### src/rtl/fht_rd_unload.sv
// fht_rd_unload: reads the four FHT result banks row by row and streams the
// words out in index order (4*row + bank) over a valid/ready interface.
// Optional feature macro: FHT_UNLOAD_SAT_EN saturates oDATA to the signed
// D_BIT-1 range, sign-extended back to D_BIT.
`ifndef D_BIT
`define D_BIT 16
`endif
`ifndef A_BIT
`define A_BIT 8
`endif

module fht_rd_unload #(
  parameter int D_BIT  = `D_BIT,
  parameter int A_BIT  = `A_BIT,
  parameter int RD_LAT = 2
) (
  input  logic             iCLK,
  input  logic             iRESET,
  input  logic             iSTART,
  input  logic             iFHT_RDY,
  output logic [A_BIT-1:0] oADDR_RD,
  input  logic [D_BIT-1:0] iDATA_0,
  input  logic [D_BIT-1:0] iDATA_1,
  input  logic [D_BIT-1:0] iDATA_2,
  input  logic [D_BIT-1:0] iDATA_3,
  output logic [D_BIT-1:0] oDATA,
  output logic [A_BIT+1:0] oIDX,
  output logic             oVALID,
  input  logic             iREADY,
  output logic             oLAST,
  output logic             oBUSY,
  output logic             oDONE
);

  // oADDR_RD is registered, so data is sampled RD_LAT cycles after the
  // address appears on the port, i.e. RD_LAT+1 edges after the issue edge.
  localparam int PIPE = RD_LAT + 1;

  typedef enum logic {IDLE, RUN} state_t;

  state_t           state_q, state_d;
  logic [A_BIT:0]   rd_row_q;
  logic [PIPE-1:0]  pipe_q, pipe_d;
  logic [1:0]       inflight_q;
  logic [1:0]       slot_vld_q;
  logic             wr_ptr_q, rd_ptr_q;
  logic [D_BIT-1:0] slot_q [2][4];
  logic [1:0]       bank_q;
  logic [A_BIT-1:0] out_row_q;
  logic             done_q;

  logic             start_ok, issue, cap, xfer, row_free, final_xfer;
  logic [2:0]       credit;
  logic [D_BIT-1:0] raw;

  // Handshake, read-issue and capture decisions
  always_comb begin
    start_ok   = (state_q == IDLE) && iSTART && iFHT_RDY;
    oVALID     = slot_vld_q[rd_ptr_q];
    xfer       = oVALID && iREADY;
    row_free   = xfer && (bank_q == 2'd3);
    oIDX       = {out_row_q, bank_q};
    oLAST      = oVALID && (&oIDX);
    final_xfer = xfer && oLAST;
    // A slot emptied by this cycle's transfer is counted as free so the
    // next row read overlaps the drain; needed to keep one word per cycle.
    credit     = {2'b00, slot_vld_q[0]} + {2'b00, slot_vld_q[1]}
               + {1'b0, inflight_q} - {2'b00, row_free};
    issue      = start_ok ||
                 ((state_q == RUN) && !rd_row_q[A_BIT] && (credit < 3'd2));
    cap        = pipe_q[PIPE-1];
    pipe_d     = pipe_q << 1;
    pipe_d[0]  = issue;
    oBUSY      = (state_q == RUN);
    oDONE      = done_q;
    raw        = slot_q[rd_ptr_q][bank_q];
  end

  // Next-state logic
  always_comb begin
    state_d = state_q;
    case (state_q)
      IDLE: if (start_ok) state_d = RUN;
      RUN:  if (final_xfer) state_d = IDLE;
      default: state_d = IDLE;
    endcase
  end

  // State register
  always_ff @(posedge iCLK or posedge iRESET) begin
    if (iRESET) state_q <= IDLE;
    else        state_q <= state_d;
  end

  // Row address generation and read-latency tracking
  always_ff @(posedge iCLK or posedge iRESET) begin
    if (iRESET) begin
      oADDR_RD   <= '0;
      rd_row_q   <= '0;
      pipe_q     <= '0;
      inflight_q <= '0;
    end else begin
      pipe_q     <= pipe_d;
      inflight_q <= inflight_q + {1'b0, issue} - {1'b0, cap};
      if (issue) begin
        if (start_ok) begin
          oADDR_RD <= '0;
          rd_row_q <= {{A_BIT{1'b0}}, 1'b1};
        end else begin
          oADDR_RD <= rd_row_q[A_BIT-1:0];
          rd_row_q <= rd_row_q + 1'b1;
        end
      end
    end
  end

  // Ping-pong row slots: capture on read return, release after bank 3 leaves
  always_ff @(posedge iCLK or posedge iRESET) begin
    if (iRESET) begin
      for (int unsigned s = 0; s < 2; s++)
        for (int unsigned b = 0; b < 4; b++)
          slot_q[s][b] <= '0;
      slot_vld_q <= '0;
      wr_ptr_q   <= 1'b0;
      rd_ptr_q   <= 1'b0;
      bank_q     <= '0;
      out_row_q  <= '0;
      done_q     <= 1'b0;
    end else begin
      done_q <= final_xfer;
      if (xfer) bank_q <= bank_q + 2'd1;
      if (row_free) begin
        slot_vld_q[rd_ptr_q] <= 1'b0;
        rd_ptr_q             <= ~rd_ptr_q;
        out_row_q            <= out_row_q + 1'b1;
      end
      if (cap) begin
        slot_q[wr_ptr_q][0]  <= iDATA_0;
        slot_q[wr_ptr_q][1]  <= iDATA_1;
        slot_q[wr_ptr_q][2]  <= iDATA_2;
        slot_q[wr_ptr_q][3]  <= iDATA_3;
        slot_vld_q[wr_ptr_q] <= 1'b1;
        wr_ptr_q             <= ~wr_ptr_q;
      end
    end
  end

`ifdef FHT_UNLOAD_SAT_EN
  localparam logic signed [D_BIT-1:0] SAT_MAX = {2'b00, {(D_BIT-2){1'b1}}};
  localparam logic signed [D_BIT-1:0] SAT_MIN = {2'b11, {(D_BIT-2){1'b0}}};

  // Clamp the outgoing word to the signed D_BIT-1 range
  always_comb begin
    oDATA = raw;
    if ($signed(raw) > SAT_MAX)      oDATA = SAT_MAX;
    else if ($signed(raw) < SAT_MIN) oDATA = SAT_MIN;
  end
`else
  // Raw word passthrough
  always_comb begin
    oDATA = raw;
  end
`endif

endmodule

### config.mk
export PLATFORM = asap7
export DESIGN_NAME = fht_rd_unload
export DESIGN_NICKNAME = d
export VERILOG_FILES = /design/src/rtl/fht_rd_unload.sv
export SDC_FILE = /design/constraint.sdc
export NUM_CORES = 1
export LEC_CHECK = 0
export ABC_AREA = 1
export BUFFER_PORTS_ARGS = -buffer_cell BUFx3_ASAP7_75t_R
export CORE_MARGIN = 1
export CORE_UTILIZATION = 53
export CORNER = TC
export DETAILED_ROUTE_END_ITERATION = 7
export HOLD_SLACK_MARGIN = 6.0
export PLACE_DENSITY = 0.8
export SETUP_SLACK_MARGIN = 2.0
export SLEW_MARGIN = 20
export SYNTH_ARGS = -nofsm -noshare
export SYNTH_HDL_FRONTEND = slang
export SYNTH_SLANG_ARGS = --single-unit
### constraint.sdc
# times in ps, capacitances in fF
create_clock -name iCLK -period 460 [get_ports iCLK]
set_input_delay 23 -clock iCLK [delete_from_list [all_inputs] [get_ports iCLK]]
set_output_delay 23 -clock iCLK [all_outputs]
set_load 0.5 [all_outputs]
==> flow_summary.ini, run 1 <==
[outcome]
outcome = finished clean

[yosys]
synthCells = 815
synthTopCellsByCount = AO21x1 (223), DFFASRHQNx1 (166), NOR2x1 (131), BUFx2 (52), INVx1 (52)
yosysTopAreaCellShare_pct = 52.3
syn_area_um2 = 120
synth_ff_type = DFFASRHQNx1
yosys_warnings = 1
ys_seq_area_share_pct = 52.3
synth_area_leaders = DFFASRHQNx1 (52%), AO21x1 (16%), NOR2x1 (9.5%)
synth.avg_cell_area_um2 = 0.148
ys_types = 31
synth-seq-cells = 166
async_flop_share_pct = 100
synth.most_common_cell = AO21x1
synth_top_cell_by_area = DFFASRHQNx1

[pwr]
p_sw_share_pct = 29.6
power_uw = 663
power.leakage_uw = 0.141
power_density_nw_per_um2 = 4120
power.switching_uw = 196
intPower_uw = 467
pwr-share-seq_pct = 36.1
clkPwrFrac_pct = 54.1
power_frac_comb_pct = 9.8
peakVddDrop_mv = 2.46

[routing]
drt-pass1-iter-count = 4
vias = 9533
dr.first_iter.drc_count = 216
finalWirelength_um = 2660
ant_nets = 0
drc_errors = 0
vias_per_cell = 6.61
routedWlPerCell_um = 1.84

[critical_path]
r2r-start = rd_ptr_q
crit_path_start = rd_ptr_q
worstPathArrival_ps = 410
rrSetupSlack_ps = 71
cp-start-kind = flip-flop
critPathKind = reg -> out
crit_fanout = 48
worstSetupEndpointType = output port
critPathRequiredTime_ps = 437

[hold_path]
min_path_type = in -> async

[place]
port-buffer-count = 106
hpwl_um = 1650
gp_congestion = 0.546

[die]
coreArea_um2 = 223
fp.dieH_um = 17.1
die_w_um = 17.1
row_count = 55
io-pin-count = 107
start_util_pct = 54.0
die_area_um2 = 291

[sta]
max-slew-margin-rel_pct = 29.1
grt_setup_unrepaired = no
finalHoldViolCount = 0
finalCritPeriodShare_pct = 94.0
setup_viol = 0
drv_slew = 0
fin_skew_ps = 6.36
min_period_ps = 433
fin_tns_setup_ps = 0
clock.fmax_ghz = 2.31
worst_pin_slew_ps = 227

[cts]
root_buffer = BUFx4
clockBufferDepth = 2
clock_latency_ps = 86
cts.sink_count = 166
clk_pin_slew_ps = 17
cts_tree = built
numCtsBuffers = 17
cts-htree-levels = 4

[finish]
finalNetCount = 1389
syn_to_final_growth_pct = 33.8
antenna_cells = 0
drive_gt1_share_pct = 34.4
final-seq-area_um2 = 62.9
fill_cells = 1074
multi_input_area_um2 = 50.6

[flow_run]
maxCapViolations = 0

[global_route]
overflow = 0
first_global_vias = 8901
track_usage_pct = 11.4
grt_pass1_wl_um = 4300
grt_max_degree = 89
-- per-stage QoR --
step	hold WS [ps]	setup slack, ps	cells	instance area, um^2	utilization, %
final	5.88	27.4	1443	161	72.2
after global routing	6.64	10.4	1443	161	72.2
after CTS	-40.0	11.0	1420	159	71.5
after detailed placement	47.5	77.7	1151	137	61.5
after global placement	47.3	86.0	1151	137	61.5
after floorplan	30.9	123	980	128	-
-- final cells by class --
class / count / area share, %
clock buffers: 22 / 2.59
clock inverters: 10 / 0.525
inverters: 55 / 1.58
multi-input cells: 537 / 31.4
flip-flops and latches: 166 / 39.1
well taps: 110 / 1.99
tie cells: 166 / 4.51
repair buffers: 377 / 18.3
-- sequential cells by signal, indices dropped and copies added (netlist names), 2 cells and up --
name / cells
inflight_q: 2
out_row_q: 8
slot_vld_q: 2
bank_q: 2
pipe_q: 3
oADDR_RD: 8
slot_q: 128
rd_row_q: 9
-- critical path: stages (launching register included) --
cell,delay (ps)
DFFASRHQNx1,90
BUFx3,71
AO21x1,38
AOI21x1,13
OR3x1,38
OA21x2,21
BUFx3,17
-- placed cells by master (no fill, tap or decap), drive strengths merged, types with 2 or more instances in the layout --
cell / n
DFFASRHQN: 166
XOR2: 15
AO32: 15
INV: 65
AO21: 223
OR4: 2
OA211: 8
OA21: 11
AND2: 7
NAND3: 2
NAND2: 54
TIEHI: 166
OAI21: 12
AOI21: 25
NOR2: 133
BUF: 399
OR3: 13
AND3: 14
-- power groups by stage --
stage	clock network, uW	registers (uW)	logic (uW)
floorplan	0	246	16.3
global placement	0	246	35.7
detailed placement	0	246	35.7
CTS	361	240	60.9
global route	374	239	68.4
finish	359	239	64.8
-- routing by layer --
| layer | global-route usage, % | wire length, um | up-vias | share of wire (%) |
|---|---|---|---|---|
| M3 | 24.5 | 1420 | 696 | 53 |
| M5 | 2.57 | 60 | 0 | 2.3 |
| M7 | 0 | 0 | - | 0 |
| M6 | 0 | 0 | 0 | 0 |
| M4 | 2.54 | 309 | 70 | 12 |
| M2 | 26.1 | 871 | 5207 | 33 |
| M1 | - | - | 3560 | - |
-- worst paths after layout --
check | depth (start not counted) | endpoint
min | 4 | out_row_q[1]
min in group iCLK | 5 | slot_q[11]
max reg2reg | 8 | inflight_q[0]
min reg2reg | 1 | pipe_q[1]
max in group asynchronous | 5 | slot_q[103]
max | 6 | oDATA[3]
-- logic make-up after synthesis --
kind of cell,synth area share [%]
AO/OA/AOI/OAI,23.1
XOR/XNOR,2.01
buffers and inverters,5.64
flip-flops,52.3
other,0.0363
AND/OR/NAND/NOR,16.9
-- what timing repair did --
action                                  in CTS  in global routing
resized for setup                            1                  2
hold endpoints to repair                   214                 98
endpoints found under the setup margin       8                  8
hold buffers                               237                 23
setup buffers                                0                  0
cloned                                       0                  0
(Power assumes the default switching activity.)
==> run 2, diff against run 1 <==
--- a/config.mk
+++ b/config.mk
@@ -8,11 +8,11 @@
 export ABC_AREA = 1
 export BUFFER_PORTS_ARGS = -buffer_cell BUFx3_ASAP7_75t_R
 export CORE_MARGIN = 1
-export CORE_UTILIZATION = 53
+export CORE_UTILIZATION = 63
 export CORNER = TC
 export DETAILED_ROUTE_END_ITERATION = 7
 export HOLD_SLACK_MARGIN = 6.0
-export PLACE_DENSITY = 0.8
+export PLACE_DENSITY = 0.89
 export SETUP_SLACK_MARGIN = 2.0
 export SLEW_MARGIN = 20
 export SYNTH_ARGS = -nofsm -noshare
==> constraint.sdc (replaced) <==
# times in ps, capacitances in fF
create_clock -name iCLK -period 530 [get_ports iCLK]
set_input_delay 26.5 -clock iCLK [delete_from_list [all_inputs] [get_ports iCLK]]
set_output_delay 26.5 -clock iCLK [all_outputs]
set_load 0.5 [all_outputs]
==> run 2 against run 1 <==
Critical path depth is 2 higher; global-route usage up 2.8 points; design area is 0.28% lower; combinational power down 13%; register-to-register slack improved by 65 ps; setup slack better by 27 ps; sequential share of layout area grew 0.11 points; via count grew 1.1%; clock-buffer cell count stayed put; sequential power decreased by 13%; critical path type unchanged; largest cell class unchanged.
==> flow_summary.ini, run 2 (same netlist as run 1, synthesis figures left out) <==
[outcome]
outcome = finished clean

[global_route]
grt_max_degree = 96
track_usage_pct = 14.2
grt_pass1_wl_um = 4500
first_global_vias = 8939
overflow = 0

[finish]
final_cells = 1426
syn_to_final_growth_pct = 33.4
largest_register_ffs = 128
antenna_cells = 0
drive_gt1_share_pct = 34.1
top_register = slot_q
finalNetCount = 1384
layout_commonest_cell = BUFx2
reg_top3 = slot_q (128), rd_row_q (9)
layout_common_cells = BUFx2 (257), AO21x1 (223), DFFASRHQNx1 (166), TIEHIx1 (166), NOR2x1 (131)

[routing]
wl_m3_um = 1610
dr.first_iter.drc_count = 306
routedWlPerCell_um = 2.04
routed-wl-m4_um = 405
vias = 9637
ant_nets = 0
vias_per_cell = 6.76
wirelength_m2_um = 796
drc_errors = 0
drt-pass1-iter-count = 5
finalWirelength_um = 2910
route.top_layer_used = M6

[critical_path]
cpMostUsedCell = AO21x1
critPathRequiredTime_ps = 503
cp_slowest_cell = INVx1
critPathKind = reg -> out
worstSetupEndpointType = output port
worstPathArrival_ps = 449
slowest_delay_ps = 97
cp-start-kind = flip-flop
path_cells = BUFx6f -> INVx1 -> BUFx3 -> AO21x1 -> AO21x1 -> AO21x1 -> NAND2x1 -> BUFx3
crit_fanout = 43

[place]
dp.cells = 1140
gp_congestion = 0.573
hpwl_um = 1700
port-buffer-count = 106

[sta]
clock.fmax_ghz = 2.10
drv_slew = 0
grt_setup_unrepaired = no
max-slew-margin-rel_pct = 34.3
finalHoldViolCount = 0
fin_tns_setup_ps = 0
setup_viol = 0
fin_hold_ws_ps = 8.49
fin_skew_ps = 8.82
worst_pin_slew_ps = 210
finalCritPeriodShare_pct = 89.8
min_period_ps = 476

[cts]
numCtsBuffers = 17
clock_latency_ps = 88
clk_pin_slew_ps = 17
root_buffer = BUFx4
cts-htree-levels = 4
cts.sink_count = 166
clockBufferDepth = 2
cts_tree = built
cts_setup_buffers = 0

[die]
die_w_um = 15.8
coreArea_um2 = 186
io-pin-count = 107
start_util_pct = 64.8
fp.dieH_um = 15.8
row_count = 50
die_area_um2 = 250

[hold_path]
min_path_type = in -> reg

[pwr]
power.leakage_uw = 0.140
power_density_nw_per_um2 = 3620
peakVddDrop_mv = 2.50

[flow_run]
maxCapViolations = 0
[run 2: cell types whose count changed in the layout (fill, tap and decap cells not counted), sizes merged]
cell     change
INV          -3
CKINVDC      +1
BUF          -5
[run 2: final cells by class]
class / count / area [um^2]
Sequential cell: 166 / 62.9
Multi-Input combinational cell: 537 / 50.6
Timing Repair Buffer: 372 / 29.1
Fill cell: 637 / 25.3
Tie cell: 166 / 7.26
Clock buffer: 22 / 4.23
Tap cell: 100 / 2.92
Inverter: 55 / 2.55
Clock inverter: 8 / 0.977
[run 2: power by group]
| part | switching [uW] | internal [uW] | leakage, uW | total (uW) |
|---|---|---|---|---|
| clock | 146 | 172 | 0.00719 | 317 |
| sequential | 0 | 208 | 0.0241 | 208 |
| combinational | 28.5 | 27.8 | 0.109 | 56.4 |
[run 2: through the flow]
step | cell area (um^2) | total power, uW | utilization, % | setup WS [ps]
after floorplan | 128 | 228 | - | 51.5
after global placement | 137 | 244 | 73.6 | 155
after detailed placement | 137 | 244 | 73.6 | 146
after CTS | 159 | 575 | 85.6 | 61.5
after global routing | 161 | 593 | 86.4 | 37.7
final | 161 | 582 | 86.4 | 54.1
[run 2: path summary, 6_finish.rpt]
path,from,end,slack [ps],depth (start not counted)
setup / recovery,bank_q[0],oDATA[7],54,8
hold / removal,iDATA_1[4],slot_q[100],8,5
setup reg to reg,pipe_q[2],slot_q[69],136,6
hold reg to reg,pipe_q[1],pipe_q[2],44,1
max in group asynchronous,iRESET,slot_q[28],361,6
min in group asynchronous,iRESET,slot_q[20],16,5
[run 2: critical path: cells and delay by family (launching register included)]
family | cells | cell delay [ps]
buf+inv | 4 | 211
compound gates | 3 | 76
simple gates | 1 | 12
flops | 1 | 59
[run 2: metal layers]
| layer | up-vias | GRT usage, % |
|---|---|---|
| M4 | 91 | 3.56 |
| M7 | - | 0 |
| M1 | 3548 | - |
| M6 | 0 | 0 |
| M3 | 939 | 31.9 |
| M5 | 2 | 3.50 |
| M2 | 5057 | 30.0 |
[run 2: what timing repair did]
| action | CTS | global route |
|---|---|---|
| hold buffers | 235 | 21 |
| gates resized for setup | 0 | 0 |
| endpoints found under the hold margin | 204 | 83 |
==> run 3, diff against run 2 <==
--- a/config.mk
+++ b/config.mk
@@ -5,10 +5,12 @@
 export SDC_FILE = /design/constraint.sdc
 export NUM_CORES = 1
 export LEC_CHECK = 0
-export ABC_AREA = 1
 export BUFFER_PORTS_ARGS = -buffer_cell BUFx3_ASAP7_75t_R
+export CELL_PAD_IN_SITES_DETAIL_PLACEMENT = 0
+export CELL_PAD_IN_SITES_GLOBAL_PLACEMENT = 1
+export CORE_ASPECT_RATIO = 1.4
 export CORE_MARGIN = 1
-export CORE_UTILIZATION = 63
+export CORE_UTILIZATION = 52
 export CORNER = TC
 export DETAILED_ROUTE_END_ITERATION = 7
 export HOLD_SLACK_MARGIN = 6.0
==> run 3 against run 2 <==
Non-clock buffer count down 23; register-to-register slack better by 18 ps; combinational power rose to 7.6 times the previous value; critical path type unchanged; critical endpoint is now oDATA[14].
==> flow_summary.ini, run 3 <==
[critical_path]
cp-start-kind = flip-flop
critPathRequiredTime_ps = 503
rrSetupSlack_ps = 154
worstPathArrival_ps = 448
worstSetupEndpointType = output port
crit_path_start = bank_q[0]
r2r-start = slot_vld_q[0]
r2r_end = rd_row_q[7]
crit_fanout = 89
reg2regPathDepth = 7
critPathKind = reg -> out
endpoint = oDATA[14]

[global_route]
first_global_vias = 8780
m3_usage_pct = 25.1
grt_max_degree = 105
track_usage_pct = 11.3
grt_pass1_wl_um = 4390
top_usage_layer = M3
use_m2_pct = 24.3
use_m4_pct = 2.41
overflow = 0

[sta]
max-slew-margin-rel_pct = 13.0
grt_setup_unrepaired = no
worst_slack_ps = 55.3
fin_skew_ps = 5.96
drv_slew = 0
setup_viol = 0
fin_tns_setup_ps = 0
clock.fmax_ghz = 2.11
worst_pin_slew_ps = 278
finalHoldViolCount = 0
finalCritPeriodShare_pct = 89.6
min_period_ps = 475

[outcome]
outcome = finished clean

[yosys]
ys_types = 35
async_flop_share_pct = 100
synth_ff_type = DFFASRHQNx1
syn_area_um2 = 123
yosysTopAreaCellShare_pct = 51.1
synth_area_leaders = DFFASRHQNx1 (51%), OA21x2 (9.5%), NAND2x1 (8.5%)
synth.most_common_cell = DFFASRHQNx1
synth_top_cell_by_area = DFFASRHQNx1
yosys_warnings = 1
ys_seq_area_share_pct = 51.1
synthCells = 832
synthTopCellsByCount = DFFASRHQNx1 (166), NAND2x1 (120), OA21x2 (115), INVx1 (75), AO21x1 (58)
synth.avg_cell_area_um2 = 0.148
synth-seq-cells = 166

[finish]
post-route-util_pct = 69.2
finalInstanceArea_um2 = 162
top_register = slot_q
reg_top3 = slot_q (128), rd_row_q (9)
finalNetCount = 1373
antenna_cells = 0
syn_to_final_growth_pct = 31.7
layout_common_cells = BUFx2 (235), DFFASRHQNx1 (166), TIEHIx1 (166)
largest_register_ffs = 128
drive_gt1_share_pct = 46.5
layout_commonest_cell = BUFx2

[pwr]
peakVddDrop_mv = 3.79
power_density_nw_per_um2 = 6170
p_sw_share_pct = 35.7
pwr-share-seq_pct = 25.3
power.leakage_uw = 0.137
clkPwrFrac_pct = 32.0
power.switching_uw = 357
intPower_uw = 644
power_frac_comb_pct = 42.7

[routing]
drt-pass1-iter-count = 4
routedWlPerCell_um = 1.90
drc_errors = 0
vias = 9369
dr.first_iter.drc_count = 254
ant_nets = 0
finalWirelength_um = 2760
vias_per_cell = 6.46

[cts]
numCtsBuffers = 17
cts-htree-levels = 4
cts_tree = built
clockBufferDepth = 2
cts_setup_buffers = 0
cts_resized = 0
cts_hold_buf = 224
clock_latency_ps = 85
clk_pin_slew_ps = 18
cts.sink_count = 166
root_buffer = BUFx4

[hold_path]
min_path_type = in -> reg
min_from = iDATA_3[11]

[die]
die_w_um = 15.0
start_util_pct = 52.6
coreArea_um2 = 234
die_area_um2 = 303
row_count = 67
fp.dieH_um = 20.2
io-pin-count = 107

[place]
hpwl_um = 1720
gp_congestion = 0.589
place_area_um2 = 140
port-buffer-count = 106
place_ws_ps = 163

[flow_run]
maxCapViolations = 0
run 3: cell types whose count changed in the layout (fill, tap and decap cells not counted), moves of 36 or more:
| cell | before | now |
|---|---|---|
| OA21x2 | 11 | 115 |
| NAND2x1 | 51 | 120 |
| AO21x1 | 223 | 58 |
| NOR2x1 | 131 | 24 |
| OR3x1 | 13 | 49 |
| OA211x2 | 8 | 52 |
run 3: kinds of logic after synthesis:
kind of cell / synth area share, %
AO/OA/AOI/OAI: 21.7
AND/OR/NAND/NOR: 18.5
flip-flops: 51.1
buffers and inverters: 6.54
XOR/XNOR: 2.13
adder cells (fa/ha/maj): 0.106
other: 0.0355
run 3: power groups by stage:
stage / Combinational [uW] / Clock [uW] / Sequential, uW
floorplan: 303 / 0 / 253
global placement: 399 / 0 / 258
detailed placement: 400 / 0 / 259
CTS: 422 / 322 / 253
global route: 445 / 333 / 254
finish: 428 / 320 / 253
run 3: how the worst min path moves through the flow:
stage	endpoint	slack [ps]	cells after the start
5_1_grt	slot_q[72]	6	5
6_report	slot_q[11]	10	5
3_5_place_dp	pipe_q[2]	50	1
3_3_place_gp	pipe_q[2]	50	1
2_1_floorplan	slot_q[76]	34	1
4_1_cts	slot_q[42]	6	4
run 3: stage by stage:
stage / std cells / power [uW] / hold WS (ps)
floorplan: 997 / 556 / 34.4
global placement: 1187 / 657 / 50.1
detailed placement: 1187 / 658 / 50.0
CTS: 1442 / 997 / 6.07
global route: 1450 / 1030 / 6.40
finish: 1450 / 1000 / 9.56
run 3: cell type report:
class | instances | area (um^2)
fill | 1276 | 72.2
sequential | 166 | 62.9
multi-input combinational | 529 | 52.2
timing repair buffer | 349 | 27.5
tie | 166 | 7.26
clock buffer | 26 | 4.72
tap | 134 | 3.91
inverter | 75 | 3.32
clock inverter | 5 | 0.423
run 3: metal layers:
metal | vias up | routed length [um]
M2 | 5187 | 911
M1 | 3530 | -
M6 | 0 | 0
M3 | 573 | 1490
M4 | 79 | 262
M7 | - | 0
M5 | 0 | 93
run 3: worst max-delay path, stage by stage (launching register included):
cell and delay (ps):
DFFASRHQNx1 75, BUFx6f 36, OA211x2 98, OR3x1 35
OA21x2 21, BUFx3 17
